==> src/rtl/char_stream_reader.sv <==
// -----------------------------------------------------------------------------
// char_stream_reader
//
// Streams a NUL-terminated string out of a small run-time loadable char memory
// to a downstream consumer (the tokenizer). The page loader fills the memory
// through the load_* port. A run starts at the address given on `argument` and
// produces one char every two cycles (FETCH + EMIT). The run ends after the NUL
// terminator is accepted, or after the last memory entry is accepted.
//
// Handshake: `char` is offered while char_valid=1 and is held stable until the
// consumer raises char_ready. A char counts as transferred only on a clock edge
// where char_valid=1, char_ready=1 and state_enable=1 are all present.
//
// Ports
//   clock, reset   single clock; synchronous active-high reset
//   state_enable   1 = run the stream; 0 = abort and return to IDLE
//   argument       start address, latched on IDLE->FETCH (low ADDR_WIDTH bits)
//   load_en/_addr/_data  char memory write port, honoured in every state
//   char_ready     consumer accepts the offered char this cycle
//   char           current char
//   char_valid     char is valid
//   has_finished   stream complete; held until state_enable drops
//   char_count     chars accepted this run, including the terminating NUL
//   state_dbg      FSM state (0 IDLE, 1 FETCH, 2 EMIT, 3 DONE)
// -----------------------------------------------------------------------------
module char_stream_reader #(
  parameter int CHAR_WIDTH = 8,
  parameter int DEPTH      = 64,
  parameter int ADDR_WIDTH = 6
) (
  input  logic                  clock,
  input  logic                  reset,
  input  logic                  state_enable,
  input  logic [7:0]            argument,
  input  logic                  load_en,
  input  logic [ADDR_WIDTH-1:0] load_addr,
  input  logic [CHAR_WIDTH-1:0] load_data,
  input  logic                  char_ready,
  output logic [CHAR_WIDTH-1:0] char,
  output logic                  char_valid,
  output logic                  has_finished,
  output logic [ADDR_WIDTH:0]   char_count,
  output logic [1:0]            state_dbg
);

  typedef enum logic [1:0] {
    IDLE  = 2'd0,
    FETCH = 2'd1,
    EMIT  = 2'd2,
    DONE  = 2'd3
  } state_e;

  localparam logic [ADDR_WIDTH-1:0] LAST_ADDR = ADDR_WIDTH'(DEPTH - 1);

  state_e                state_q;
  logic [ADDR_WIDTH-1:0] addr_q;
  logic [CHAR_WIDTH-1:0] char_q;
  logic                  valid_q;
  logic                  fin_q;
  logic [ADDR_WIDTH:0]   count_q;

  // Char memory. No reset: contents survive reset so a page stays loaded.
  logic [CHAR_WIDTH-1:0] mem_q [DEPTH];

  always_ff @(posedge clock) begin
    if (load_en) begin
      mem_q[load_addr] <= load_data;
    end
  end

  // Only the low ADDR_WIDTH bits of argument select the start address.
  logic unused_argument;
  assign unused_argument = ^argument;

  always_ff @(posedge clock) begin
    if (reset) begin
      state_q <= IDLE;
      addr_q  <= '0;
      char_q  <= '0;
      valid_q <= 1'b0;
      fin_q   <= 1'b0;
      count_q <= '0;
    end else if (state_q != IDLE && !state_enable) begin
      // Abort wins over everything, including an EMIT handshake in the same
      // cycle. char_count is left alone so the last run's total stays visible.
      state_q <= IDLE;
      char_q  <= '0;
      valid_q <= 1'b0;
      fin_q   <= 1'b0;
    end else begin
      case (state_q)
        IDLE: begin
          if (state_enable) begin
            addr_q  <= argument[ADDR_WIDTH-1:0];
            count_q <= '0;
            state_q <= FETCH;
          end
        end
        FETCH: begin
          // Read-first: a write to addr_q in this same cycle is not seen here.
          char_q  <= mem_q[addr_q];
          valid_q <= 1'b1;
          state_q <= EMIT;
        end
        EMIT: begin
          if (char_ready) begin
            count_q <= count_q + 1'b1;
            valid_q <= 1'b0;
            // The stream ends on NUL, or on the last entry without wrapping.
            if (char_q == '0 || addr_q == LAST_ADDR) begin
              fin_q   <= 1'b1;
              state_q <= DONE;
            end else begin
              addr_q  <= addr_q + 1'b1;
              state_q <= FETCH;
            end
          end
        end
        DONE: begin
          // Hold everything until state_enable drops.
        end
        default: state_q <= IDLE;
      endcase
    end
  end

  assign char         = char_q;
  assign char_valid   = valid_q;
  assign has_finished = fin_q;
  assign char_count   = count_q;
  assign state_dbg    = state_q;

endmodule

==> config.mk <==
export PLATFORM = ihp-sg13g2
export DESIGN_NAME = char_stream_reader
export DESIGN_NICKNAME = d
export VERILOG_FILES = /design/src/rtl/char_stream_reader.sv
export SDC_FILE = /design/constraint.sdc
export NUM_CORES = 1
export LEC_CHECK = 0
export ABC_AREA = 1
export ABC_CLOCK_PERIOD_IN_PS = 1410
export BUFFER_PORTS_ARGS = -buffer_cell sg13g2_buf_4
export CORE_ASPECT_RATIO = 0.75
export CORE_MARGIN = 20
export CORE_UTILIZATION = 50
export DETAILED_ROUTE_END_ITERATION = 16
export PLACE_DENSITY = 0.69
export SLEW_MARGIN = 20
export SYNTH_ARGS = -nofsm -noshare
export SYNTH_HDL_FRONTEND = slang
export SYNTH_SLANG_ARGS = --single-unit
==> constraint.sdc <==
create_clock -name clock -period 1.41 [get_ports clock]
set_input_delay 0.141 -clock clock [delete_from_list [all_inputs] [get_ports clock]]
set_output_delay 0.141 -clock clock [all_outputs]
set_load 0.03 [all_outputs]
==> results.py, run 1 <==
metrics = {
    "cells_and_area": {
        "stdcell_count": 4057,
        "layout-drive-gt1-share_pct": 11.3,
        "area_growth_pct": 26.6,
        "fin_area_mm2": 0.0606,
        "layout.nets": 4072,
        "num_antenna_cells": 0,
    },
    "floorplan": {
        "core_mm2": 0.0945,
        "dieWidth_um": 397,
        "die_area_mm2": 0.122,
        "start_util_pct": 50.7,
        "tapCellCount": 0,
        "die-height_um": 308,
        "pin_count": 46,
        "rows": 70,
    },
    "clock_network": {
        "cts_tree": "built",
        "numCtsBuffers": 85,
        "root_buffer": "buf_16",
        "clock_path_buffers": 3,
        "clk_pin_slew_worst_paths_ns": 0.03,
        "cts_max_level": 4,
        "clock_latency_ns": 0.33,
        "cts_sinks": 537,
    },
    "grt": {
        "grt_pass1_wl_um": 177000,
        "grt_max_degree": 17,
        "overflow": 0,
        "antenna_found_initial": 0,
        "track_usage_pct": 12.6,
        "grt_pass1_vias": 23932,
    },
    "setup_path": {
        "arrival_ns": 1.79,
        "required_ns": 1.61,
        "rr_endpoint": "char[0]",
        "r2r_slack_ns": -0.17,
        "crit_type": "register to register",
        "crit_path_start_kind": "register",
        "crit_path_end": "char[0]",
        "crit_start": "addr_q[1]",
        "rr_worst_depth": 12,
        "crit_fanout": 6,
        "rr_startpoint": "addr_q[1]",
        "endpoint_kind": "register",
    },
    "sta": {
        "finalMaxSlewViolations": 0,
        "max_clock_freq_mhz": 632,
        "fin_skew_ns": 0.00745,
        "grt_setup_unrepaired": "true",
        "setup_viol": 13,
        "setup_ws_ns": -0.173,
        "period_needed_ns": 1.58,
        "maxSlewHeadroom_pct": 87.7,
        "post-route-period-util_pct": 112,
        "finalHoldViolCount": 0,
        "tightest_slew_ns": 0.308,
        "drv_fanout": 1,
    },
    "synthesis": {
        "synthesis.area_mm2": 0.0479,
        "avgSynthCellArea_um2": 15.3,
        "synth_cells": 3135,
        "yosys_warnings": 1,
        "synth_top_area_share_pct": 54.9,
        "ys_seq_area_share_pct": 54.9,
        "ys.flop_type": "dfrbpq_1",
        "synth.largest_area_cell": "dfrbpq_1",
        "ys_types": 30,
        "synth_area_leaders": "dfrbpq_1 (55%), o21ai_1 (13%), nand2_1 (12%), a21oi_1 (3.6%), buf_2 (3.5%)",
        "ys_seq_elements": 537,
    },
    "status": {
        "status": "complete, but fails checks",
        "violations": "max-fanout violations, negative setup slack",
    },
    "placed_design": {
        "portBuffers": 43,
        "hpwl_um": 91500,
        "place_inst": 3933,
        "post-place-ws_ns": -0.500,
        "dpl_cell_area_mm2": 0.0550,
        "gp_congestion": 0.508,
    },
    "routing": {
        "ant_nets": 0,
        "drtIter0Drc": 1603,
        "drc": 0,
        "drt_wl_total_um": 120000,
        "routedWlPerCell_um": 29.6,
        "vias": 24056,
        "first_pass_iters": 5,
        "via_per_inst": 5.93,
    },
    "pwr": {
        "p_per_area_mw_per_mm2": 724,
        "leakage_nw": 2530,
        "irDropWorstVdd_mv": 24.3,
        "p_total_w": 0.0439,
    },
    "worst_hold_path": {
        "min_path_cells": 3,
        "hp-class": "primary input to register",
    },
    "run": {
        "cap_violations": 0,
    },
}
power by group:
| group | total [W] | internal [W] | switching (W) |
|---|---|---|---|
| Clock | 0.0150 | 0.0101 | 0.00488 |
| Sequential | 0.0239 | 0.0232 | 0.000724 |
| Combinational | 0.00504 | 0.00207 | 0.00297 |
critical path, stage by stage, from the launching register on:
cell and delay (ns):
dfrbpq_2 0.18, buf_8 0.08, buf_8 0.08, inv_2 0.05
nand2_1 0.17, buf_8 0.16, a21oi_1 0.08, o21ai_1 0.13
nand3_1 0.11, nand3_1 0.19, nand3_1 0.09, nand2_1 0.06
a21oi_1 0.07
Yosys cell counts (all sizes together), types with 12 or more instances:
library cell,count
nor3,39
o21ai,663
dfrbpq,537
nand2,813
nand2b,109
nor2,100
inv,163
nor2b,20
nand3,145
buf,315
a22oi,12
a21oi,191
worst min path at each step:
| stage | start | end |
|---|---|---|
| finish | argument[2] | addr_q[2] |
| global route | argument[5] | addr_q[5] |
| CTS | argument[5] | addr_q[5] |
| detailed placement | mem_q[63][1] | mem_q[63][1] |
| global placement | mem_q[3][4] | mem_q[3][4] |
| floorplan | state_enable | state_dbg[1] |
what timing repair did:
item	4_1_cts	5_1_grt
gates resized for setup	120	24
endpoints found under the setup margin	16	16
gates cloned	0	0
endpoints found under the hold margin	9	0
setup buffers	18	5
pin swaps	53	15
hold buffers	6	0
routing by layer:
metal | up-vias | wire length, um | global-route usage [%] | part of all wire [%]
Metal5 | - | 439 | 0.0936 | 0.37
Metal4 | 28 | 7190 | 0.564 | 6.0
Metal3 | 846 | 55900 | 21.5 | 47
Metal2 | 11247 | 56500 | 28.9 | 47
Metal1 | 11935 | - | - | -
flip-flops by register name, summed over array words and instances (netlist names):
name	flops
char_count	7
has_finished	1
mem_q	512
state_dbg	2
char	8
addr_q	6
char_valid	1
area by class of cell:
| type | count | area, um2 |
|---|---|---|
| Clock buffer | 98 | 4450 |
| Fill cell | 4703 | 33800 |
| Sequential cell | 537 | 26300 |
| Tie cell | 537 | 3900 |
| Multi-Input combinational cell | 2119 | 18000 |
| Inverter | 163 | 929 |
| Timing Repair Buffer | 602 | 7080 |
| Clock inverter | 1 | 5.44 |
cell usage in the layout, fill, tap and decap left out, drive strengths merged:
| cell | instances |
|---|---|
| nand2 | 813 |
| buf | 694 |
| o21ai | 663 |
| tiehi | 537 |
| dfrbpq | 537 |
| a21oi | 191 |
| inv | 164 |
| nand3 | 145 |
| nand2b | 109 |
| nor2 | 100 |
| nor3 | 39 |
| nor2b | 20 |
| a22oi | 12 |
| nand3b | 10 |
| dlygate4sd3 | 6 |
| and2 | 5 |
| mux2 | 5 |
| a21o | 2 |
| nor4 | 2 |
| nand4 | 2 |
| a221oi | 1 |
cell families after synthesis:
kind of cell / after synthesis / share of synthesized area [%]
simple gates: 1245 / 20.3
compound gates: 869 / 16.5
buf+inv: 478 / 8.05
other cells: 1 / 0.0152
flops: 537 / 54.9
mux: 5 / 0.189
per-stage QoR:
| step | util, % | hold WS, ns | TNS, ns |
|---|---|---|---|
| 2_1_floorplan | - | 0.252 | 0 |
| 3_3_place_gp | 58.2 | 0.274 | -4.42 |
| 3_5_place_dp | 58.2 | 0.279 | -4.84 |
| 4_1_cts | 64.0 | 0.0187 | -0.760 |
| 5_1_grt | 64.2 | 0.0115 | -2.23 |
| 6_report | 64.2 | 0.0669 | -1.05 |
No activity file was read; power rests on OpenSTA's default activity.
==> run 2: changes to the inputs <==
Settings changed: CORE_ASPECT_RATIO 0.75 to 0.9.
==> run 2 against run 1 <==
The flow still finishes with violations (max-fanout violations, negative setup slack). Flip-flop and latch count did not move. Die area down 0.18%. Clock-buffer cell count unchanged. Register-to-register slack gained 0.08 ns.
==> results.py, run 2 (synthesis results as in run 1) <==
metrics = {
    "cells_and_area": {
        "largest_reg_flops": 512,
        "layout_common_cells": "nand2_1 (794), o21ai_1 (663), tiehi (537)",
        "layout.nets": 4089,
        "top_register": "mem_q",
        "layout-drive-gt1-share_pct": 11.5,
        "area_growth_pct": 26.7,
        "stdcell_count": 4075,
        "num-fill-cells": 4646,
        "post-route-util_pct": 64.8,
        "final_common_cell": "nand2_1",
    },
    "clock_network": {
        "cts_tree": "built",
        "cts_sinks": 537,
        "root_buffer": "buf_16",
        "clock_path_buffers": 3,
        "numCtsBuffers": 85,
        "cts_max_level": 4,
        "clock_latency_ns": 0.33,
        "clk_pin_slew_worst_paths_ns": 0.03,
    },
    "placed_design": {
        "place_inst": 3945,
        "post-place-ws_ns": -0.258,
        "hpwl_um": 87200,
        "portBuffers": 43,
        "gp_congestion": 0.503,
    },
    "routing": {
        "vias": 24090,
        "drc": 0,
        "first_pass_iters": 5,
        "routedWlPerCell_um": 28.6,
        "drt_wl_total_um": 116000,
        "via_per_inst": 5.91,
        "drtIter0Drc": 1483,
        "ant_nets": 0,
    },
    "sta": {
        "tightest_slew_ns": 0.371,
        "grt_setup_unrepaired": "true",
        "finalMaxSlewViolations": 0,
        "setup_tns_ns": -0.609,
        "setup_viol": 13,
        "max_clock_freq_mhz": 663,
        "finalHoldViolCount": 0,
        "post-route-period-util_pct": 107,
        "fin_skew_ns": 0.0101,
        "period_needed_ns": 1.51,
        "drv_fanout": 2,
        "maxSlewHeadroom_pct": 85.2,
        "setup_ws_ns": -0.0975,
    },
    "setup_path": {
        "crit_fanout": 7,
        "required_ns": 1.62,
        "arrival_ns": 1.71,
        "cpMostUsedCell": "buf_8",
        "slowest_stage": "a22oi_1",
        "crit_path_max_incr_delay_ns": 0.23,
        "crit_path_start_kind": "register",
        "worstPathCellList": "buf_8 -> buf_8 -> buf_8 -> buf_4 -> nand2_1 -> o21ai_1 -> a22oi_1 -> nand3_1 -> nand2_1 -> nand2_2 -> nand2_2 -> a21oi_2",
        "crit_type": "register to register",
        "endpoint_kind": "register",
    },
    "grt": {
        "grt_max_degree": 17,
        "overflow": 0,
        "track_usage_pct": 12.1,
        "grt_pass1_wl_um": 172000,
        "grt_pass1_vias": 23511,
        "antenna_found_initial": 0,
    },
    "floorplan": {
        "die-height_um": 334,
        "tapCellCount": 0,
        "pin_count": 46,
        "dieWidth_um": 366,
        "rows": 76,
        "die_area_mm2": 0.122,
        "core_mm2": 0.0936,
        "start_util_pct": 51.2,
    },
    "pwr": {
        "p_switching_w": 0.00849,
        "power_frac_comb_pct": 11.3,
        "leakage_nw": 2460,
        "p_clk_share_pct": 34.2,
        "irDropWorstVdd_mv": 16.4,
        "p_seq_share_pct": 54.6,
        "p_per_area_mw_per_mm2": 721,
        "power.internal_w": 0.0353,
        "p_sw_share_pct": 19.4,
    },
    "status": {
        "violations": "max-fanout violations, negative setup slack",
        "status": "complete, but fails checks",
    },
    "run": {
        "cap_violations": 0,
    },
    "worst_hold_path": {
        "hp-class": "primary input to register",
    },
}
==> run 2: path summary, 6_finish.rpt <==
kind	startpoint	endpoint	slack, ns	cells after the start
min	argument[1]	addr_q[1]	0.08	3
max reg2reg	addr_q[2]	char[0]	-0.1	12
min reg2reg	mem_q[51][1]	mem_q[51][1]	0.29	2
max	addr_q[2]	char[0]	-0.1	12
==> run 2: worst max-delay path, delay by kind of cell (launching register included) <==
| kind | cells | cell delay (ns) |
|---|---|---|
| AND/OR/NAND/NOR | 5 | 0.46 |
| buffers and inverters | 4 | 0.36 |
| AO/OA/AOI/OAI | 3 | 0.35 |
| flip-flops | 1 | 0.21 |
==> run 2: area by class of cell <==
cell class	count	area [um2]	share of cell area (%)
diodes	1	5.44	0.00897
clock inverters	1	5.44	0.00897
multi-input cells	2119	17900	29.5
tie cells	537	3900	6.42
inverters	163	960	1.58
repair buffers	619	7150	11.8
clock buffers	98	4450	7.32
flip-flops and latches	537	26300	43.3
==> run 2: per-stage QoR <==
stage | hold WS, ns | cell area, um2 | power (W)
floorplan | 0.252 | 51800 | 0.0265
global route | 0.0341 | 60700 | 0.0449
global placement | 0.275 | 55300 | 0.0284
CTS | 0.0190 | 60300 | 0.0436
detailed placement | 0.279 | 55300 | 0.0285
finish | 0.0786 | 60700 | 0.0438
==> run 2: power groups by stage <==
stage / combinational (W) / clock (W) / sequential [W]
4_1_cts: 0.00472 / 0.0150 / 0.0239
2_1_floorplan: 0.00275 / 0 / 0.0238
3_3_place_gp: 0.00441 / 0 / 0.0240
5_1_grt: 0.00539 / 0.0155 / 0.0240
3_5_place_dp: 0.00452 / 0 / 0.0240
6_report: 0.00492 / 0.0150 / 0.0239
==> run 2: timing repair <==
item                                   in CTS  in global routing
pin swaps                                  29                 33
gates resized for setup                    77                 42
setup buffers                              10                 16
endpoints found under the hold margin       7                  0
hold buffers                                5                  0
setup endpoints to repair                  14                 15
==> run 2: layer usage <==
metal / routed length, um / global-route usage, %
Metal5: 46 / 0
Metal4: 6140 / 0.137
Metal3: 51800 / 19.9
Metal2: 58400 / 29.4
==> run 3: changes to the inputs <==
Settings changed: CORE_MARGIN 20 to default, CORE_UTILIZATION 50 to 30, PLACE_DENSITY 0.69 to 0.46.
==> run 3 against run 2 <==
The flow still finishes with violations (max-fanout violations, negative setup slack). Wire length up 8.8%. Sequential power about the same. Combinational power up 6.7%. Hold slack better by 0.0059 ns. Setup slack worse by 0.060 ns. Critical path depth unchanged. Final cell count up 0.76%. Total power up 1.2%.
==> results.py, run 3 (synthesis results as in run 1) <==
metrics = {
    "status": {
        "status": "complete, but fails checks",
        "violations": "max-fanout violations, negative setup slack",
    },
    "setup_path": {
        "rr_worst_depth": 12,
        "crit_path_max_incr_delay_ns": 0.30,
        "required_ns": 1.64,
        "slowest_stage": "nand4_1",
        "rr_endpoint": "char[4]",
        "crit_fanout": 7,
        "arrival_ns": 1.79,
        "worstPathCellList": "buf_8 -> buf_16 -> buf_16 -> buf_16 -> buf_2 -> nand2_2 -> nand3_1 -> nand4_1 -> buf_4 -> a21oi_2 -> a21oi_2 -> a21oi_2",
        "critPathTopFamily": "buffers and inverters",
        "crit_type": "register to register",
        "cp_num_cells": 12,
        "rr_startpoint": "addr_q[2]",
        "r2r_slack_ns": -0.16,
        "crit_buf_inv": 6,
        "crit_path_start_kind": "register",
        "endpoint_kind": "register",
    },
    "placed_design": {
        "post-place-ws_ns": -0.435,
        "portBuffers": 43,
        "place_inst": 3980,
        "dpl_cell_area_mm2": 0.0559,
        "gp_congestion": 0.453,
        "hpwl_um": 98500,
    },
    "floorplan": {
        "die_area_mm2": 0.189,
        "die-height_um": 414,
        "rows": 99,
        "tapCellCount": 0,
        "pin_count": 46,
        "dieWidth_um": 456,
        "start_util_pct": 30.4,
        "core_mm2": 0.157,
    },
    "pwr": {
        "p_seq_share_pct": 53.9,
        "p_clk_share_pct": 34.3,
        "power.internal_w": 0.0355,
        "p_sw_share_pct": 19.8,
        "power_frac_comb_pct": 11.8,
        "leakage_nw": 6310,
        "p_per_area_mw_per_mm2": 715,
        "irDropWorstVdd_mv": 21.1,
        "p_switching_w": 0.00876,
    },
    "worst_hold_path": {
        "hold_end": "mem_q[9][4]",
        "min_path_cells": 3,
        "hp-class": "primary input to register",
        "hold_start": "load_data[4]",
    },
    "cells_and_area": {
        "layout.nets": 4121,
        "largest_reg_flops": 512,
        "layout_common_cells": "nand2_1 (779), o21ai_1 (663), tiehi (537)",
        "layout-drive-gt1-share_pct": 13.1,
        "top_register": "mem_q",
        "final_common_cell": "nand2_1",
        "num-fill-cells": 9983,
        "fin_area_mm2": 0.0619,
        "stdcell_count": 4106,
        "num_antenna_cells": 0,
        "area_growth_pct": 29.3,
    },
    "routing": {
        "drtIter0Drc": 935,
        "vias": 22688,
        "drt_wl_total_um": 127000,
        "ant_nets": 0,
        "routed.top_layer": "Metal5",
        "routed-wl-metal3_um": 64300,
        "first_pass_iters": 4,
        "metal2Wirelength_um": 60400,
        "drc": 0,
        "wl_metal4_um": 1800,
        "via_per_inst": 5.53,
        "routedWlPerCell_um": 30.8,
    },
    "clock_network": {
        "numCtsBuffers": 85,
        "cts_tree": "built",
        "cts_max_level": 4,
        "cts_sinks": 537,
        "root_buffer": "buf_16",
        "clock_latency_ns": 0.35,
        "clock_path_buffers": 3,
        "clk_pin_slew_worst_paths_ns": 0.03,
    },
    "sta": {
        "finalMaxSlewViolations": 0,
        "period_needed_ns": 1.57,
        "tightest_slew_ns": 0.436,
        "drv_fanout": 1,
        "setup_ws_ns": -0.158,
        "setup_viol": 15,
        "max_clock_freq_mhz": 638,
        "grt_setup_unrepaired": "true",
        "maxSlewHeadroom_pct": 82.6,
        "finalHoldViolCount": 0,
        "fin_skew_ns": 0.0133,
        "post-route-period-util_pct": 111,
    },
    "grt": {
        "antenna_found_initial": 0,
        "track_usage_pct": 8.57,
        "grt_pass1_wl_um": 180000,
        "overflow": 0,
        "grt_pass1_vias": 23367,
        "grt_max_degree": 17,
    },
    "run": {
        "cap_violations": 0,
    },
}
run 3: worst reg2reg max path: stages (launching register included):
cell and delay [ns]:
dfrbpq_2 0.22, buf_8 0.11, buf_16 0.09, buf_16 0.08, buf_16 0.07, buf_2 0.08, nand2_2 0.04, nand3_1 0.06
nand4_1 0.30, buf_4 0.17, a21oi_2 0.07, a21oi_2 0.09, a21oi_2 0.08
run 3: power groups by stage:
stage / clock (W) / combinational [W] / sequential, W
after global routing: 0.0159 / 0.00583 / 0.0240
after CTS: 0.0153 / 0.00499 / 0.0239
after detailed placement: 0 / 0.00484 / 0.0240
after global placement: 0 / 0.00483 / 0.0240
final: 0.0152 / 0.00525 / 0.0239
after floorplan: 0 / 0.00275 / 0.0238
run 3: worst max path at each step:
stage / startpoint / endpoint
after floorplan: addr_q[1] / addr_q[1]
after global routing: addr_q[1] / addr_q[0]
final: addr_q[2] / char[4]
after CTS: addr_q[2] / char[1]
after detailed placement: addr_q[2] / char[4]
after global placement: addr_q[2] / char[4]
run 3: per-layer routing:
metal	track usage, %	vias to the layer above
Metal3	15.9	232
Metal5	0	-
Metal4	0.0683	7
Metal1	-	12066
Metal2	18.4	10383
run 3: layout make-up:
class	instances	area (um2)	share of cell area, %
Tie cell	537	3900	6.29
Timing Repair Buffer	651	8230	13.3
Inverter	163	934	1.51
Multi-Input combinational cell	2119	18100	29.2
Sequential cell	537	26300	42.5
Clock inverter	1	5.44	0.00879
Clock buffer	98	4450	7.18
run 3: metrics by stage:
stage | total power [W] | utilization, % | hold WS [ns] | setup TNS (ns)
floorplan | 0.0265 | - | 0.252 | 0
global placement | 0.0289 | 35.5 | 0.274 | -3.21
detailed placement | 0.0289 | 35.5 | 0.278 | -3.95
CTS | 0.0442 | 38.7 | 0.0294 | -1.34
global route | 0.0457 | 39.4 | 0.0422 | -2.88
finish | 0.0443 | 39.4 | 0.0845 | -1.30
run 3: timing repair:
action | CTS | global route
pin swaps | 23 | 69
endpoints found under the hold margin | 9 | 0
gates resized for setup | 72 | 131
setup buffers | 17 | 16
hold buffers | 6 | 0
gates cloned | 0 | 0
endpoints found under the setup margin | 16 | 16
